[src/rtl/hazard_stall_unit_if.sv]
// hazard_stall_unit_if: hazard inputs from the pipeline and stall/flush controls back to it
interface hazard_stall_unit_if #(parameter int CNT_W = 16);
    logic             idex_mem_read;
    logic             idex_reg_write;
    logic [4:0]       idex_rd;
    logic             exmem_mem_read;
    logic [4:0]       exmem_rd;
    logic [4:0]       ifid_rn;
    logic [4:0]       ifid_rm;
    logic [4:0]       ifid_rt;
    logic             ifid_uses_rn;
    logic             ifid_uses_rm;
    logic             cbz;
    logic             br_taken;
    logic             count_clr;
    logic             pc_write;
    logic             ifid_write;
    logic             idex_bubble;
    logic             ifid_flush;
    logic [CNT_W-1:0] stall_count;
    logic [CNT_W-1:0] flush_count;
    logic             hold_state;
    modport master (
        output idex_mem_read, idex_reg_write, idex_rd, exmem_mem_read, exmem_rd,
               ifid_rn, ifid_rm, ifid_rt, ifid_uses_rn, ifid_uses_rm, cbz, br_taken, count_clr,
        input  pc_write, ifid_write, idex_bubble, ifid_flush, stall_count, flush_count, hold_state
    );
    modport slave (
        input  idex_mem_read, idex_reg_write, idex_rd, exmem_mem_read, exmem_rd,
               ifid_rn, ifid_rm, ifid_rt, ifid_uses_rn, ifid_uses_rm, cbz, br_taken, count_clr,
        output pc_write, ifid_write, idex_bubble, ifid_flush, stall_count, flush_count, hold_state
    );
endinterface

[src/rtl/hazard_stall_unit.sv]
// hazard_stall_unit: load-use / CBZ stall and taken-branch flush control with perf counters
module hazard_stall_unit #(parameter int CNT_W = 16) (
    input logic clk,
    input logic reset,
    hazard_stall_unit_if.slave hz
);
    typedef enum logic {RUN, HOLD} state_t;
    state_t state, state_nx;
    logic rt_live, load_use, need1, need2, stall;
    logic [CNT_W-1:0] stall_cnt, flush_cnt;
    // dependencies of the ID instruction on producers in EX/MEM; X31 never creates one
    always_comb begin
        rt_live = hz.cbz && hz.ifid_rt != 5'd31;
        load_use = hz.idex_mem_read && hz.idex_rd != 5'd31 &&
                   ((hz.ifid_uses_rn && hz.idex_rd == hz.ifid_rn) ||
                    (hz.ifid_uses_rm && hz.idex_rd == hz.ifid_rm) ||
                    (hz.cbz && hz.idex_rd == hz.ifid_rt));
        need2 = rt_live && hz.idex_mem_read && hz.idex_rd == hz.ifid_rt;
        need1 = load_use || (rt_live &&
                ((hz.idex_reg_write && !hz.idex_mem_read && hz.idex_rd == hz.ifid_rt) ||
                 (hz.exmem_mem_read && hz.exmem_rd == hz.ifid_rt)));
    end
    // state register
    always_ff @(posedge clk or posedge reset) begin
        if (reset) state <= RUN;
        else state <= state_nx;
    end
    // a load feeding CBZ needs a second stall cycle, taken from HOLD
    always_comb state_nx = (state == RUN && need2) ? HOLD : RUN;
    // stall/flush controls; reset forces the free-running defaults
    always_comb begin
        stall = !reset && (state == HOLD || need1 || need2);
        hz.pc_write = !stall;
        hz.ifid_write = !stall;
        hz.idex_bubble = stall;
        hz.ifid_flush = !reset && hz.br_taken && !stall;
        hz.hold_state = state == HOLD;
    end
    // saturating stall/flush counters, clear wins over increment
    always_ff @(posedge clk or posedge reset) begin
        if (reset) begin
            stall_cnt <= '0;
            flush_cnt <= '0;
        end else begin
            stall_cnt <= hz.count_clr ? '0 : (stall && stall_cnt != '1) ? stall_cnt + 1'b1 : stall_cnt;
            flush_cnt <= hz.count_clr ? '0 : (hz.ifid_flush && flush_cnt != '1) ? flush_cnt + 1'b1 : flush_cnt;
        end
    end
    assign hz.stall_count = stall_cnt;
    assign hz.flush_count = flush_cnt;
endmodule

[src/flat_wrapper.sv]
// flat-port wrapper written by rule: the top's interface ports become plain ports
module hazard_stall_unit_flat 
#(parameter int CNT_W = 16)
  (clk, reset, hz_idex_mem_read, hz_idex_reg_write, hz_idex_rd, hz_exmem_mem_read, hz_exmem_rd, hz_ifid_rn, hz_ifid_rm, hz_ifid_rt, hz_ifid_uses_rn, hz_ifid_uses_rm, hz_cbz, hz_br_taken, hz_count_clr, hz_pc_write, hz_ifid_write, hz_idex_bubble, hz_ifid_flush, hz_stall_count, hz_flush_count, hz_hold_state);
  hazard_stall_unit_if #(.CNT_W(CNT_W)) hz_i ();
  input logic clk;
  input logic reset;
  input wire logic [$bits(hz_i.idex_mem_read)-1:0] hz_idex_mem_read;
  input wire logic [$bits(hz_i.idex_reg_write)-1:0] hz_idex_reg_write;
  input wire logic [$bits(hz_i.idex_rd)-1:0] hz_idex_rd;
  input wire logic [$bits(hz_i.exmem_mem_read)-1:0] hz_exmem_mem_read;
  input wire logic [$bits(hz_i.exmem_rd)-1:0] hz_exmem_rd;
  input wire logic [$bits(hz_i.ifid_rn)-1:0] hz_ifid_rn;
  input wire logic [$bits(hz_i.ifid_rm)-1:0] hz_ifid_rm;
  input wire logic [$bits(hz_i.ifid_rt)-1:0] hz_ifid_rt;
  input wire logic [$bits(hz_i.ifid_uses_rn)-1:0] hz_ifid_uses_rn;
  input wire logic [$bits(hz_i.ifid_uses_rm)-1:0] hz_ifid_uses_rm;
  input wire logic [$bits(hz_i.cbz)-1:0] hz_cbz;
  input wire logic [$bits(hz_i.br_taken)-1:0] hz_br_taken;
  input wire logic [$bits(hz_i.count_clr)-1:0] hz_count_clr;
  output wire logic [$bits(hz_i.pc_write)-1:0] hz_pc_write;
  output wire logic [$bits(hz_i.ifid_write)-1:0] hz_ifid_write;
  output wire logic [$bits(hz_i.idex_bubble)-1:0] hz_idex_bubble;
  output wire logic [$bits(hz_i.ifid_flush)-1:0] hz_ifid_flush;
  output wire logic [$bits(hz_i.stall_count)-1:0] hz_stall_count;
  output wire logic [$bits(hz_i.flush_count)-1:0] hz_flush_count;
  output wire logic [$bits(hz_i.hold_state)-1:0] hz_hold_state;
  assign hz_i.idex_mem_read = hz_idex_mem_read;
  assign hz_i.idex_reg_write = hz_idex_reg_write;
  assign hz_i.idex_rd = hz_idex_rd;
  assign hz_i.exmem_mem_read = hz_exmem_mem_read;
  assign hz_i.exmem_rd = hz_exmem_rd;
  assign hz_i.ifid_rn = hz_ifid_rn;
  assign hz_i.ifid_rm = hz_ifid_rm;
  assign hz_i.ifid_rt = hz_ifid_rt;
  assign hz_i.ifid_uses_rn = hz_ifid_uses_rn;
  assign hz_i.ifid_uses_rm = hz_ifid_uses_rm;
  assign hz_i.cbz = hz_cbz;
  assign hz_i.br_taken = hz_br_taken;
  assign hz_i.count_clr = hz_count_clr;
  assign hz_pc_write = hz_i.pc_write;
  assign hz_ifid_write = hz_i.ifid_write;
  assign hz_idex_bubble = hz_i.idex_bubble;
  assign hz_ifid_flush = hz_i.ifid_flush;
  assign hz_stall_count = hz_i.stall_count;
  assign hz_flush_count = hz_i.flush_count;
  assign hz_hold_state = hz_i.hold_state;
  hazard_stall_unit #(.CNT_W(CNT_W)) u_core (.clk(clk), .reset(reset), .hz(hz_i));
endmodule
[config.mk]
export PLATFORM = asap7
export DESIGN_NAME = hazard_stall_unit_flat
export DESIGN_NICKNAME = d
export VERILOG_FILES = /design/src/rtl/hazard_stall_unit_if.sv /design/src/rtl/hazard_stall_unit.sv /design/src/flat_wrapper.sv
export SDC_FILE = /design/constraint.sdc
export NUM_CORES = 1
export LEC_CHECK = 0
export BUFFER_PORTS_ARGS = -buffer_cell BUFx2_ASAP7_75t_R
export CAP_MARGIN = 20
export CORE_MARGIN = 0.75
export CORE_UTILIZATION = 28
export CORNER = WC
export CTS_CLUSTER_DIAMETER = 25
export DETAILED_ROUTE_END_ITERATION = 12
export PLACE_DENSITY = 0.54
export SETUP_SLACK_MARGIN = 5.0
export SLEW_MARGIN = 15
export SYNTH_ARGS = -nofsm -noshare
export SYNTH_HDL_FRONTEND = slang
export SYNTH_SLANG_ARGS = --single-unit
[constraint.sdc]
# times in ps, capacitances in fF
create_clock -name clk -period 841 [get_ports clk]
set_input_delay 84.1 -clock clk [delete_from_list [all_inputs] [get_ports clk]]
set_output_delay 84.1 -clock clk [all_outputs]
set_load 2 [all_outputs]
# Word level (Yosys, flattened, before mapping)
# Cells that the tools add are included.
[totals]
ff_bits = 33
wordCells = 48
inputBits = 35
[classes]
add_sub_neg = 2
reduce_logical = 29
eq_ne = 8
muxes = 5
bitwise = 1
[ops]
columns = ["operator", "count"]
rows = [
  ["$mux W16", 4],
  ["$add A16 B1 Y16 const B", 2],
  ["$ne A16 B16 Y1 const B", 2],
  ["$eq A5 B5 Y1", 4],
  ["$logic_and A1 B1 Y1", 18],
  ["$ne A5 B5 Y1 const B", 2],
  ["$logic_or A1 B1 Y1", 6],
  ["$reduce_bool A2 Y1", 2],
  ["$logic_not A1 Y1", 3],
  ["$mux W1", 1],
  ["$not A1 Y1", 1],
]

# Logic depth before layout (Yosys ltp)
# Gate-level depths: netlist of run 1.
[depth]
word_depth = 14
ltp_mapped = 9
mapped_depth_nobuf = 7

# Worst setup path before layout of run 1
# OpenSTA, ideal clock, no wires.
[synth_timing]
path_kind = "register to register"
start = "register u_core.flush_cnt[0], in the netlist u_core.hz.flush_count[0]"
end = "register u_core.flush_cnt[4], in the netlist u_core.hz.flush_count[4]"
arrival_time_ps = 529.2
period_less_slack_ps = 564.2
stages_incl_launch_ff = 9
slack_ps = 276.8
path_cell_list = "DFFASRHQNx1 > OR4x2 > OR4x2 > OR4x1 > OA21x2 > NAND3x2 > BUFx6f > OR3x1 > AND3x2"
[synth_between]
elab_chain_len = 3
word_cells_on_any_way = 6
[synth_rtl]
columns = ["element", "line_no", "rtl"]
rows = [
  ["start: declaration", "hazard_stall_unit.sv:10", "logic [CNT_W-1:0] stall_cnt, flush_cnt;"],
  ["start signal: assignment", "hazard_stall_unit.sv:46", "flush_cnt <= hz.count_clr ? '0 : (hz.ifid_flush && flush_cnt != '1) ? flush_cnt + 1'b1 : flush_cnt;"],
  ["$add A16 B1 Y16 or $ne A16 B16 Y1 (tied branches)", "hazard_stall_unit.sv:46", ""],
  ["$mux W16 or $logic_and A1 B1 Y1 (tied branches)", "hazard_stall_unit.sv:46", ""],
  ["$mux W16 or $reduce_bool A2 Y1 (tied branches)", "-", ""],
]
# Several ways; a longest one is shown, not always the timed one. The select of a mux whose other input is x is not followed.
# A chain may end at the register's enable or synchronous reset.

# Worst setup path after layout of run 1
[layout_timing]
start = "register u_core.flush_cnt[0], in the netlist u_core.hz.flush_count[0]"
end = "register u_core.flush_cnt[12], in the netlist u_core.hz.flush_count[12]"
# The elaborated chain is that of the path after synthesis.

==> run metrics, run 1 <==
status=completed; fin crit share=0.709; maximum clock rate=1680 MHz; synth cell count leaders=INVx1 (48), DFFASRHQNx1 (33), AND3x1 (20); Worst Setup SP=u_core.hz.flush_count[0]$_DFFE_PP0P_; GRT Residual Overflow=0; xor-xnor portion of the synthesized cell area=0.0757; All-Layer GR Usage=0.0577; RR Endpoint=u_core.hz.flush_count[12]$_DFFE_PP0P_; Syn Std Cell Area=36.0 µm²; area delta synth->final=23.7%; Min Clock Period, post-route=596 ps; vias per cell=6.10; clk root buf=BUFx4; final setup TNS=0 ps; Worst Hold Class=primary input to flop; Simple-Gate Fraction of Synth Area=0.268; # diodes=0; Max Fanout on Critical Path=14; share of cells above drive strength 1=0.376; most frequent cell on the critical path=OR4x2; post-synthesis sequential area ratio=0.348; Area contributors post-synth=DFFASRHQNx1 (35%), XNOR2x2 (7.6%), INVx1 (5.8%); # Max-Cap Violations=0; flop2flop setup slack=245 ps; cts bufs inserted=5; Critical Path RT=892 ps; placed cell area=43.8 µm²; Multi-input gate area=20.0 µm²; # rows=41; Placed Cells=445; CP cell instances=OR4x2 -> OR4x2 -> OR4x1 -> OA21x2 -> NAND3x2 -> OR3x1 -> AND3x1; Leakage=469 nW; number of global-route vias before repair=2664; Via Count=2755; HPWL after DPL=585 µm; slew of the pin with the lowest slew margin=233 ps; hold buffers post-CTS=0; gpl congestion=0.532; final WL=762 µm; Nets=405; Post-Route Utilization=0.356; Syn Inst Count=272; post-synth top area share=0.348; Post-DRT Antenna Nets=0; Synth area leader=DFFASRHQNx1; Hold WS=35.7 ps; Avg WL per Cell=1.69 µm; Ys Warns=1; total power=0.0592 mW; FF+latch count, synth=33; Netlist cell types=36; die area=165 µm²; slowest CP cell=DFFASRHQNx1; first-pass GRT wire length=1.22 mm; Filler cells=643; Layout Skew=4.67 ps; Initial Utilization=0.288; drt initial violations=35; Rel. slew slack=0.271; Worst-path clk slew=31 ps; io pins=72; # resized after CTS=0; # port buffers=71; depth of the CTS H-tree=2; asr flop ratio synth=1.00; Core Area=125 µm²; largest net degree at the start of global routing=35; die height=12.8 µm; Main synth FF type=DFFASRHQNx1; Post-route DRC=0; Compound-Gate Fraction of Synth Area=0.211; Clock Latency Late Sink=79 ps; DR pass1 iterations=2; r2r worst-path depth=7; Die W=12.8 µm; CTS max path bufs=2; mean post-synth cell area=0.132 µm²; main combinational cell family by area after synthesis=simple AND/OR/NAND/NOR gates; Setup WS pre-CTS=247 ps; Reg area=12.5 µm²; adder-cell share of the synthesized area=0; Setup Fix Bufs, Post-CTS=0; unrepaired setup endpoints after global routing=false; P per Cell Area=1330 mW/mm²; non-filler cells, final=452; critical path class=flop to flop; CTS Sinks=33; CP startpoint kind=flop; cell with the most instances after synthesis=INVx1; WP data arrival=647 ps; slack of the critical path=245 ps; RR Startpoint=u_core.hz.flush_count[0]$_DFFE_PP0P_; Max IR drop VDD=0.000739 V; CTS tree=done; final setup fails=0; crit end category=flop; Max Slew Vio Count=0; Final Hold Fails=0; Post-Layout Inst Area=44.5 µm²; Worst Setup EP=u_core.hz.flush_count[12]$_DFFE_PP0P_; crit-path max cell delay=121 ps
## per-layer routing
layer | routed length (µm) | global-route usage | vias up
M7 | 0 | 0 | -
M6 | 0 | 0 | 0
M5 | 25 | 0.0194 | 0
M4 | 71 | 0.0303 | 35
M3 | 360 | 0.112 | 125
M2 | 305 | 0.121 | 1498
M1 | - | - | 1097
## state kept, by name, summed over array words and instances, names as in the netlist
| name | count |
|---|---|
| u_core.hz.hold_state | 1 |
| u_core.hz.flush_count | 16 |
| u_core.hz.stall_count | 16 |
## final cells by class
cell class	count	area share
Multi-Input combinational cell	176	0.449
Sequential cell	33	0.281
Timing Repair Buffer	73	0.120
Tap cell	82	0.0537
Inverter	48	0.0475
Tie cell	33	0.0324
Clock buffer	7	0.0170
## power by group
group          internal, mW  total [mW]  switching [mW]  leakage, nW
sequential           0.0200      0.0203        0.000287         59.3
clock                0.0124      0.0243          0.0119         12.5
combinational       0.00658      0.0145         0.00754          397
total                0.0390      0.0592          0.0198          469
## worst max-delay path, delay by kind of cell (launching register included)
kind / cells / cell delay (ps)
DFF: 1 / 121
AOI/OAI and AO/OA: 1 / 49
and+or+nand+nor: 6 / 395
## cell families (layout without fill, tap and decap cells)
group	after synthesis	in the layout
xor gates and xnor gates	17	17
DFF	33	33
buffers and inverters	62	128
AOI/OAI and AO/OA	62	62
and+or+nand+nor	97	97
other	1	33
## worst min-delay path by stage
stage	slack, ps	endpoint	depth (start not counted)	startpoint
5_1_grt	31	u_core.hz.hold_state$_DFF_PP0_	2	hz_idex_mem_read
4_1_cts	33	u_core.hz.hold_state$_DFF_PP0_	2	hz_idex_mem_read
2_1_floorplan	85	u_core.hz.flush_count[13]$_DFFE_PP0P_	1	u_core.hz.flush_count[13]$_DFFE_PP0P_
3_3_place_gp	91	u_core.hz.flush_count[15]$_DFFE_PP0P_	1	u_core.hz.flush_count[15]$_DFFE_PP0P_
6_report	36	u_core.hz.hold_state$_DFF_PP0_	2	hz_idex_mem_read
3_5_place_dp	91	u_core.hz.flush_count[13]$_DFFE_PP0P_	1	u_core.hz.flush_count[13]$_DFFE_PP0P_
## cells in the final DEF, fill, tap and decap left out, types with 2 or more instances in the layout
master	count
AND2x2	4
AND3x1	20
AND3x2	3
AND4x1	5
AND5x1	4
AO21x1	17
AO31x2	4
AOI211x1	3
AOI21x1	10
BUFx2	74
BUFx4	5
DFFASRHQNx1	33
INVx1	47
NAND2x1	5
NAND3x1	3
NOR2x1	12
NOR3x1	2
OA211x2	5
OA21x2	10
OA31x2	2
OAI21x1	7
OR2x2	4
OR2x4	2
OR3x1	16
OR4x1	11
OR4x2	4
TIEHIx1	33
XNOR2x2	17
Power figures use the tool's default switching activity.
==> run 2, diff against run 1 <==
- PLACE_DENSITY: 0.54 -> 0.56
- clock period: 841 -> 540 ps (I/O delays scaled with it)
==> run 2 against run 1 <==
Design area up 5.6%. Hold slack worse by 17 ps. Clock power up 98%. Non-clock buffer count up 28. Critical path type unchanged.
==> run metrics, run 2 (synthesis gave the netlist of run 1 again) <==
status=completed; commonest non-fill, non-tap cell in the layout=BUFx2; crit path buf inv count=0; share of cells above drive strength 1=0.421; # resized after CTS=0; CP startpoint kind=flop; CP cell instances=OR4x2 -> OR4x2 -> OR4x1 -> OA21x2 -> AND3x2 -> XNOR2x2 -> AND2x2; Worst Setup SP=u_core.hz.flush_count[2]$_DFFE_PP0P_; Hold WS=18.3 ps; number of global-route vias before repair=2934; All-Layer GR Usage=0.0622; Placed Cells=468; drt initial violations=69; Worst-path clk slew=31 ps; Max Slew Vio Count=0; commonest cells after routing, fill and taps aside=BUFx2 (99), INVx1 (47), DFFASRHQNx1 (33), TIEHIx1 (33), AND3x1 (20); # diodes=0; WP data arrival=583 ps; Initial Utilization=0.288; crit-path max cell delay=100 ps; hold path depth=3; hold wc startpoint=reset; Reg area=12.5 µm²; DR pass1 iterations=3; GRT Residual Overflow=0; P per Cell Area=2200 mW/mm²; area delta synth->final=30.6%; Critical Path RT=595 ps; gpl congestion=0.543; RR Endpoint=u_core.hz.flush_count[0]$_DFFE_PP0P_; critical path class=flop to flop; Post-Route Utilization=0.376; Nets=433; CTS tree=done; cts bufs inserted=5; HPWL after DPL=641 µm; Die W=12.8 µm; crit end category=flop; vias per cell=6.05; most frequent cell on the critical path=OR4x2; Post-Layout Inst Area=47.0 µm²; unrepaired setup endpoints after global routing=true; Multi-input gate area=20.0 µm²; Worst Hold Class=primary input to flop; Hold Path Sink=u_core.hz.flush_count[15]$_DFFE_PP0P_; Via Count=2911; Filler cells=639; CTS max path bufs=2; io pins=72; die area=165 µm²; final setup fails=0; Clock Latency Late Sink=79 ps; r2r worst-path depth=7; slowest CP cell=DFFASRHQNx1; Rel. slew slack=0.292; CP top delay family=simple AND/OR/NAND/NOR gates; Post-DRT Antenna Nets=0; non-filler cells, final=481; clk root buf=BUFx4; # rows=41; die height=12.8 µm; depth of the CTS H-tree=2; total power=0.103 mW; fin crit share=0.979; maximum clock rate=1890 MHz; Final Hold Fails=0; Min Clock Period, post-route=529 ps; Core Area=125 µm²; final WL=798 µm; Avg WL per Cell=1.66 µm; # Max-Cap Violations=0; first-pass GRT wire length=1.33 mm; Max IR drop VDD=0.00131 V; slew of the pin with the lowest slew margin=227 ps; Post-route DRC=0; placed cell area=45.5 µm²; RR Startpoint=u_core.hz.flush_count[2]$_DFFE_PP0P_; Max Fanout on Critical Path=14; Layout Skew=6.25 ps; # port buffers=71; largest net degree at the start of global routing=35; Leakage=523 nW; flop2flop setup slack=11 ps; CTS Sinks=33
[run 2: changes by cell type in the layout (fill, tap and decap cells not counted)]
cell    previous run  this run
BUFx8              1         2
BUFx2             74        99
BUFx6f             0         2
BUFx10             0         1
[run 2: through the flow]
stage / TNS (ps) / setup WS, ps
CTS: 0 / 7.49
global route: 0 / 1.51
global placement: 0 / 15.7
floorplan: -217 / -23.9
finish: 0 / 11.4
detailed placement: 0 / 7.46
[run 2: metal layers]
layer / vias to the layer above / wire [µm] / global-route usage / share of wire
M3: 166 / 393 / 0.127 / 0.49
M2: 1563 / 295 / 0.128 / 0.37
M7: - / 0 / 0 / 0
M6: 0 / 0 / 0 / 0
M4: 28 / 88 / 0.0313 / 0.11
M5: 0 / 21 / 0.0168 / 0.026
M1: 1154 / - / - / -
[run 2: report_power, final]
group | total (mW) | switching [mW] | leakage [nW] | internal [mW]
Combinational | 0.0240 | 0.0123 | 445 | 0.0112
Sequential | 0.0313 | 0.000168 | 59.3 | 0.0311
Clock | 0.0481 | 0.0192 | 19.1 | 0.0288
[run 2: tightest hold or removal path: stages]
cell	delay, ps
BUFx2	27
OR4x2	28
AOI21x1	12
[run 2: layout make-up]
cell class / count / area share
clock buffer: 8 / 0.0226
tap: 82 / 0.0509
tie: 33 / 0.0307
sequential: 33 / 0.266
timing repair buffer: 101 / 0.160
inverter: 48 / 0.0450
multi-input combinational: 176 / 0.425
[run 2: how the worst max path moves through the flow]
stage / end / slack (ps) / cells after the start
global route: u_core.hz.flush_count[0]$_DFFE_PP0P_ / 2 / 7
detailed placement: u_core.hz.flush_count[0]$_DFFE_PP0P_ / 7 / 7
global placement: u_core.hz.flush_count[0]$_DFFE_PP0P_ / 16 / 7
floorplan: u_core.hz.flush_count[11]$_DFFE_PP0P_ / -24 / 8
finish: u_core.hz.flush_count[0]$_DFFE_PP0P_ / 11 / 7
CTS: u_core.hz.flush_count[0]$_DFFE_PP0P_ / 7 / 7
[run 2: timing repair]
| item | in CTS | in global routing |
|---|---|---|
| hold buffers | 0 | 1 |
| hold endpoints to repair | 0 | 1 |
| setup buffers | 0 | 4 |
| endpoints found under the setup margin | 0 | 6 |
==> run 3, diff against run 2 <==
- clock period: 540 -> 440 ps (I/O delays scaled with it)
==> run 3 against run 2 <==
Sequential power grew 23%. Clock-buffer cell count is the same. Hold slack lost 11 ps. Register-to-register slack lost 94 ps. Final cell count grew 9.1%. Die area is the same. Sequential share of layout area shrank 2.3 points. The flow now finishes with violations (negative setup slack). Total power grew 24%. Wire length grew 8.8%. Via count grew 8.6%. Flip-flop and latch count is the same. First-iteration DRC count shrank 20%.
==> run metrics, run 3 (synthesis gave the netlist of run 1 again) <==
HPWL after DPL=668 µm; Post-Route Utilization=0.411; Leakage=620 nW; Final Hold Fails=0; area delta synth->final=42.6%; DR pass1 iterations=4; CTS Sinks=33; largest net degree at the start of global routing=34; Min Clock Period, post-route=523 ps; Layout Skew=5.40 ps; Critical Path RT=496 ps; Rel. slew slack=0.298; gpl congestion=0.561; Post-DRT Antenna Nets=0; # rows=41; critical path class=flop to flop; All-Layer GR Usage=0.0660; total power=0.128 mW; Core Area=125 µm²; crit-path max cell delay=97 ps; final WL=868 µm; failing checks=negative setup slack; slowest CP cell=DFFASRHQNx1; first-pass GRT wire length=1.42 mm; unrepaired setup endpoints after global routing=true; Worst Hold Class=primary input to flop; Max IR drop VDD=0.00148 V; final setup fails=28; CTS max path bufs=2; commonest non-fill, non-tap cell in the layout=BUFx2; fin crit share=1.19; Nets=477; r2r worst-path depth=7; Via Count=3162; hold wc startpoint=reset; slack of the critical path=-82.7 ps; final setup TNS=-1206 ps; flop2flop setup slack=-83 ps; Max Fanout on Critical Path=7; Post-Layout Inst Area=51.4 µm²; Die W=12.8 µm; crit path buf inv count=0; Avg WL per Cell=1.65 µm; P per Cell Area=2490 mW/mm²; # port buffers=71; depth of the CTS H-tree=2; clk root buf=BUFx4; CP cell instances=OR4x2 -> OR4x2 -> OR4x1 -> OA21x2 -> AND3x4 -> XNOR2x2 -> AND2x2; RR Endpoint=u_core.hz.flush_count[0]$_DFFE_PP0P_; most frequent cell on the critical path=OR4x2; placed cell area=48.3 µm²; share of cells above drive strength 1=0.490; crit end category=flop; Worst-path clk slew=33 ps; Hold Path Sink=u_core.hz.flush_count[15]$_DFFE_PP0P_; # diodes=0; status=finished, violations left; drt initial violations=55; Clock Latency Late Sink=80 ps; # Max-Cap Violations=0; cts bufs inserted=5; die height=12.8 µm; Post-route DRC=0; CP startpoint kind=flop; hold path depth=3; io pins=72; number of global-route vias before repair=3065; WP data arrival=578 ps; RR Startpoint=u_core.hz.flush_count[1]$_DFFE_PP0P_; Max Slew Vio Count=0; CTS tree=done; vias per cell=6.02; commonest cells after routing, fill and taps aside=BUFx2 (129), INVx1 (47), DFFASRHQNx1 (33), TIEHIx1 (33), AND3x1 (19); die area=165 µm²; CP top delay family=simple AND/OR/NAND/NOR gates; maximum clock rate=1910 MHz; GRT Residual Overflow=0; Initial Utilization=0.288; slew of the pin with the lowest slew margin=225 ps
==> run 3: changes by cell type in the layout (fill, tap and decap cells not counted), sizes merged <==
cell   delta
NAND3     +1
AND3      +1
BUF      +42
==> run 3: worst max path at each step <==
stage | to | slack (ps) | cells after the start | startpoint
after floorplan | u_core.hz.flush_count[11]$_DFFE_PP0P_ | -124 | 8 | u_core.hz.flush_count[0]$_DFFE_PP0P_
after global placement | u_core.hz.flush_count[0]$_DFFE_PP0P_ | -82 | 7 | u_core.hz.flush_count[3]$_DFFE_PP0P_
after detailed placement | u_core.hz.flush_count[0]$_DFFE_PP0P_ | -90 | 7 | u_core.hz.flush_count[3]$_DFFE_PP0P_
after CTS | u_core.hz.flush_count[7]$_DFFE_PP0P_ | -81 | 7 | u_core.hz.flush_count[0]$_DFFE_PP0P_
after global routing | u_core.hz.flush_count[0]$_DFFE_PP0P_ | -94 | 7 | u_core.hz.flush_count[7]$_DFFE_PP0P_
final | u_core.hz.flush_count[0]$_DFFE_PP0P_ | -83 | 7 | u_core.hz.flush_count[1]$_DFFE_PP0P_
==> run 3: where the power goes <==
group / leakage [nW] / total, mW / internal, mW / switching (mW)
registers: 59.3 / 0.0384 / 0.0382 / 0.000187
clock network: 17.7 / 0.0564 / 0.0326 / 0.0238
logic: 543 / 0.0331 / 0.0162 / 0.0163
total: 620 / 0.128 / 0.0870 / 0.0403
==> run 3: tightest hold or removal path, cell delays in order <==
cell,delay [ps]
BUFx2,27
OR4x2,29
AOI21x1,12
==> run 3: repair_timing <==
action                     in CTS  in global routing
gates resized for setup         5                  4
setup buffers                  12                  2
gates cloned                    2                  0
pin swaps                      26                 10
hold endpoints to repair        1                  0
setup endpoints to repair      32                 29
hold buffers                    1                  0
==> run 3: per-stage QoR <==
step                      hold slack, ps  setup slack [ps]  instances
after CTS                           6.57             -81.0        523
after floorplan                     54.4              -124        304
after global placement              83.4             -82.0        501
final                               6.80             -82.7        525
after global routing                7.91             -94.2        525
after detailed placement            83.2             -89.6        501
==> run 3: layout make-up <==
type / instances / area (µm²)
fillers: 684 / 73.6
clock buffers: 8 / 0.991
flip-flops and latches: 33 / 12.5
well taps: 82 / 2.39
multi-input cells: 178 / 21.0
tie cells: 33 / 1.44
inverters: 48 / 2.11
repair buffers: 143 / 10.9
==> run 3: layer usage <==
layer	wire (µm)	vias up	track usage	part of all wire
M1	-	1244	-	-
M2	343	1719	0.146	0.40
M3	416	162	0.131	0.48
M4	78	37	0.0242	0.090
M5	29	0	0.0207	0.033
M6	0	0	0	0
M7	0	-	0	0
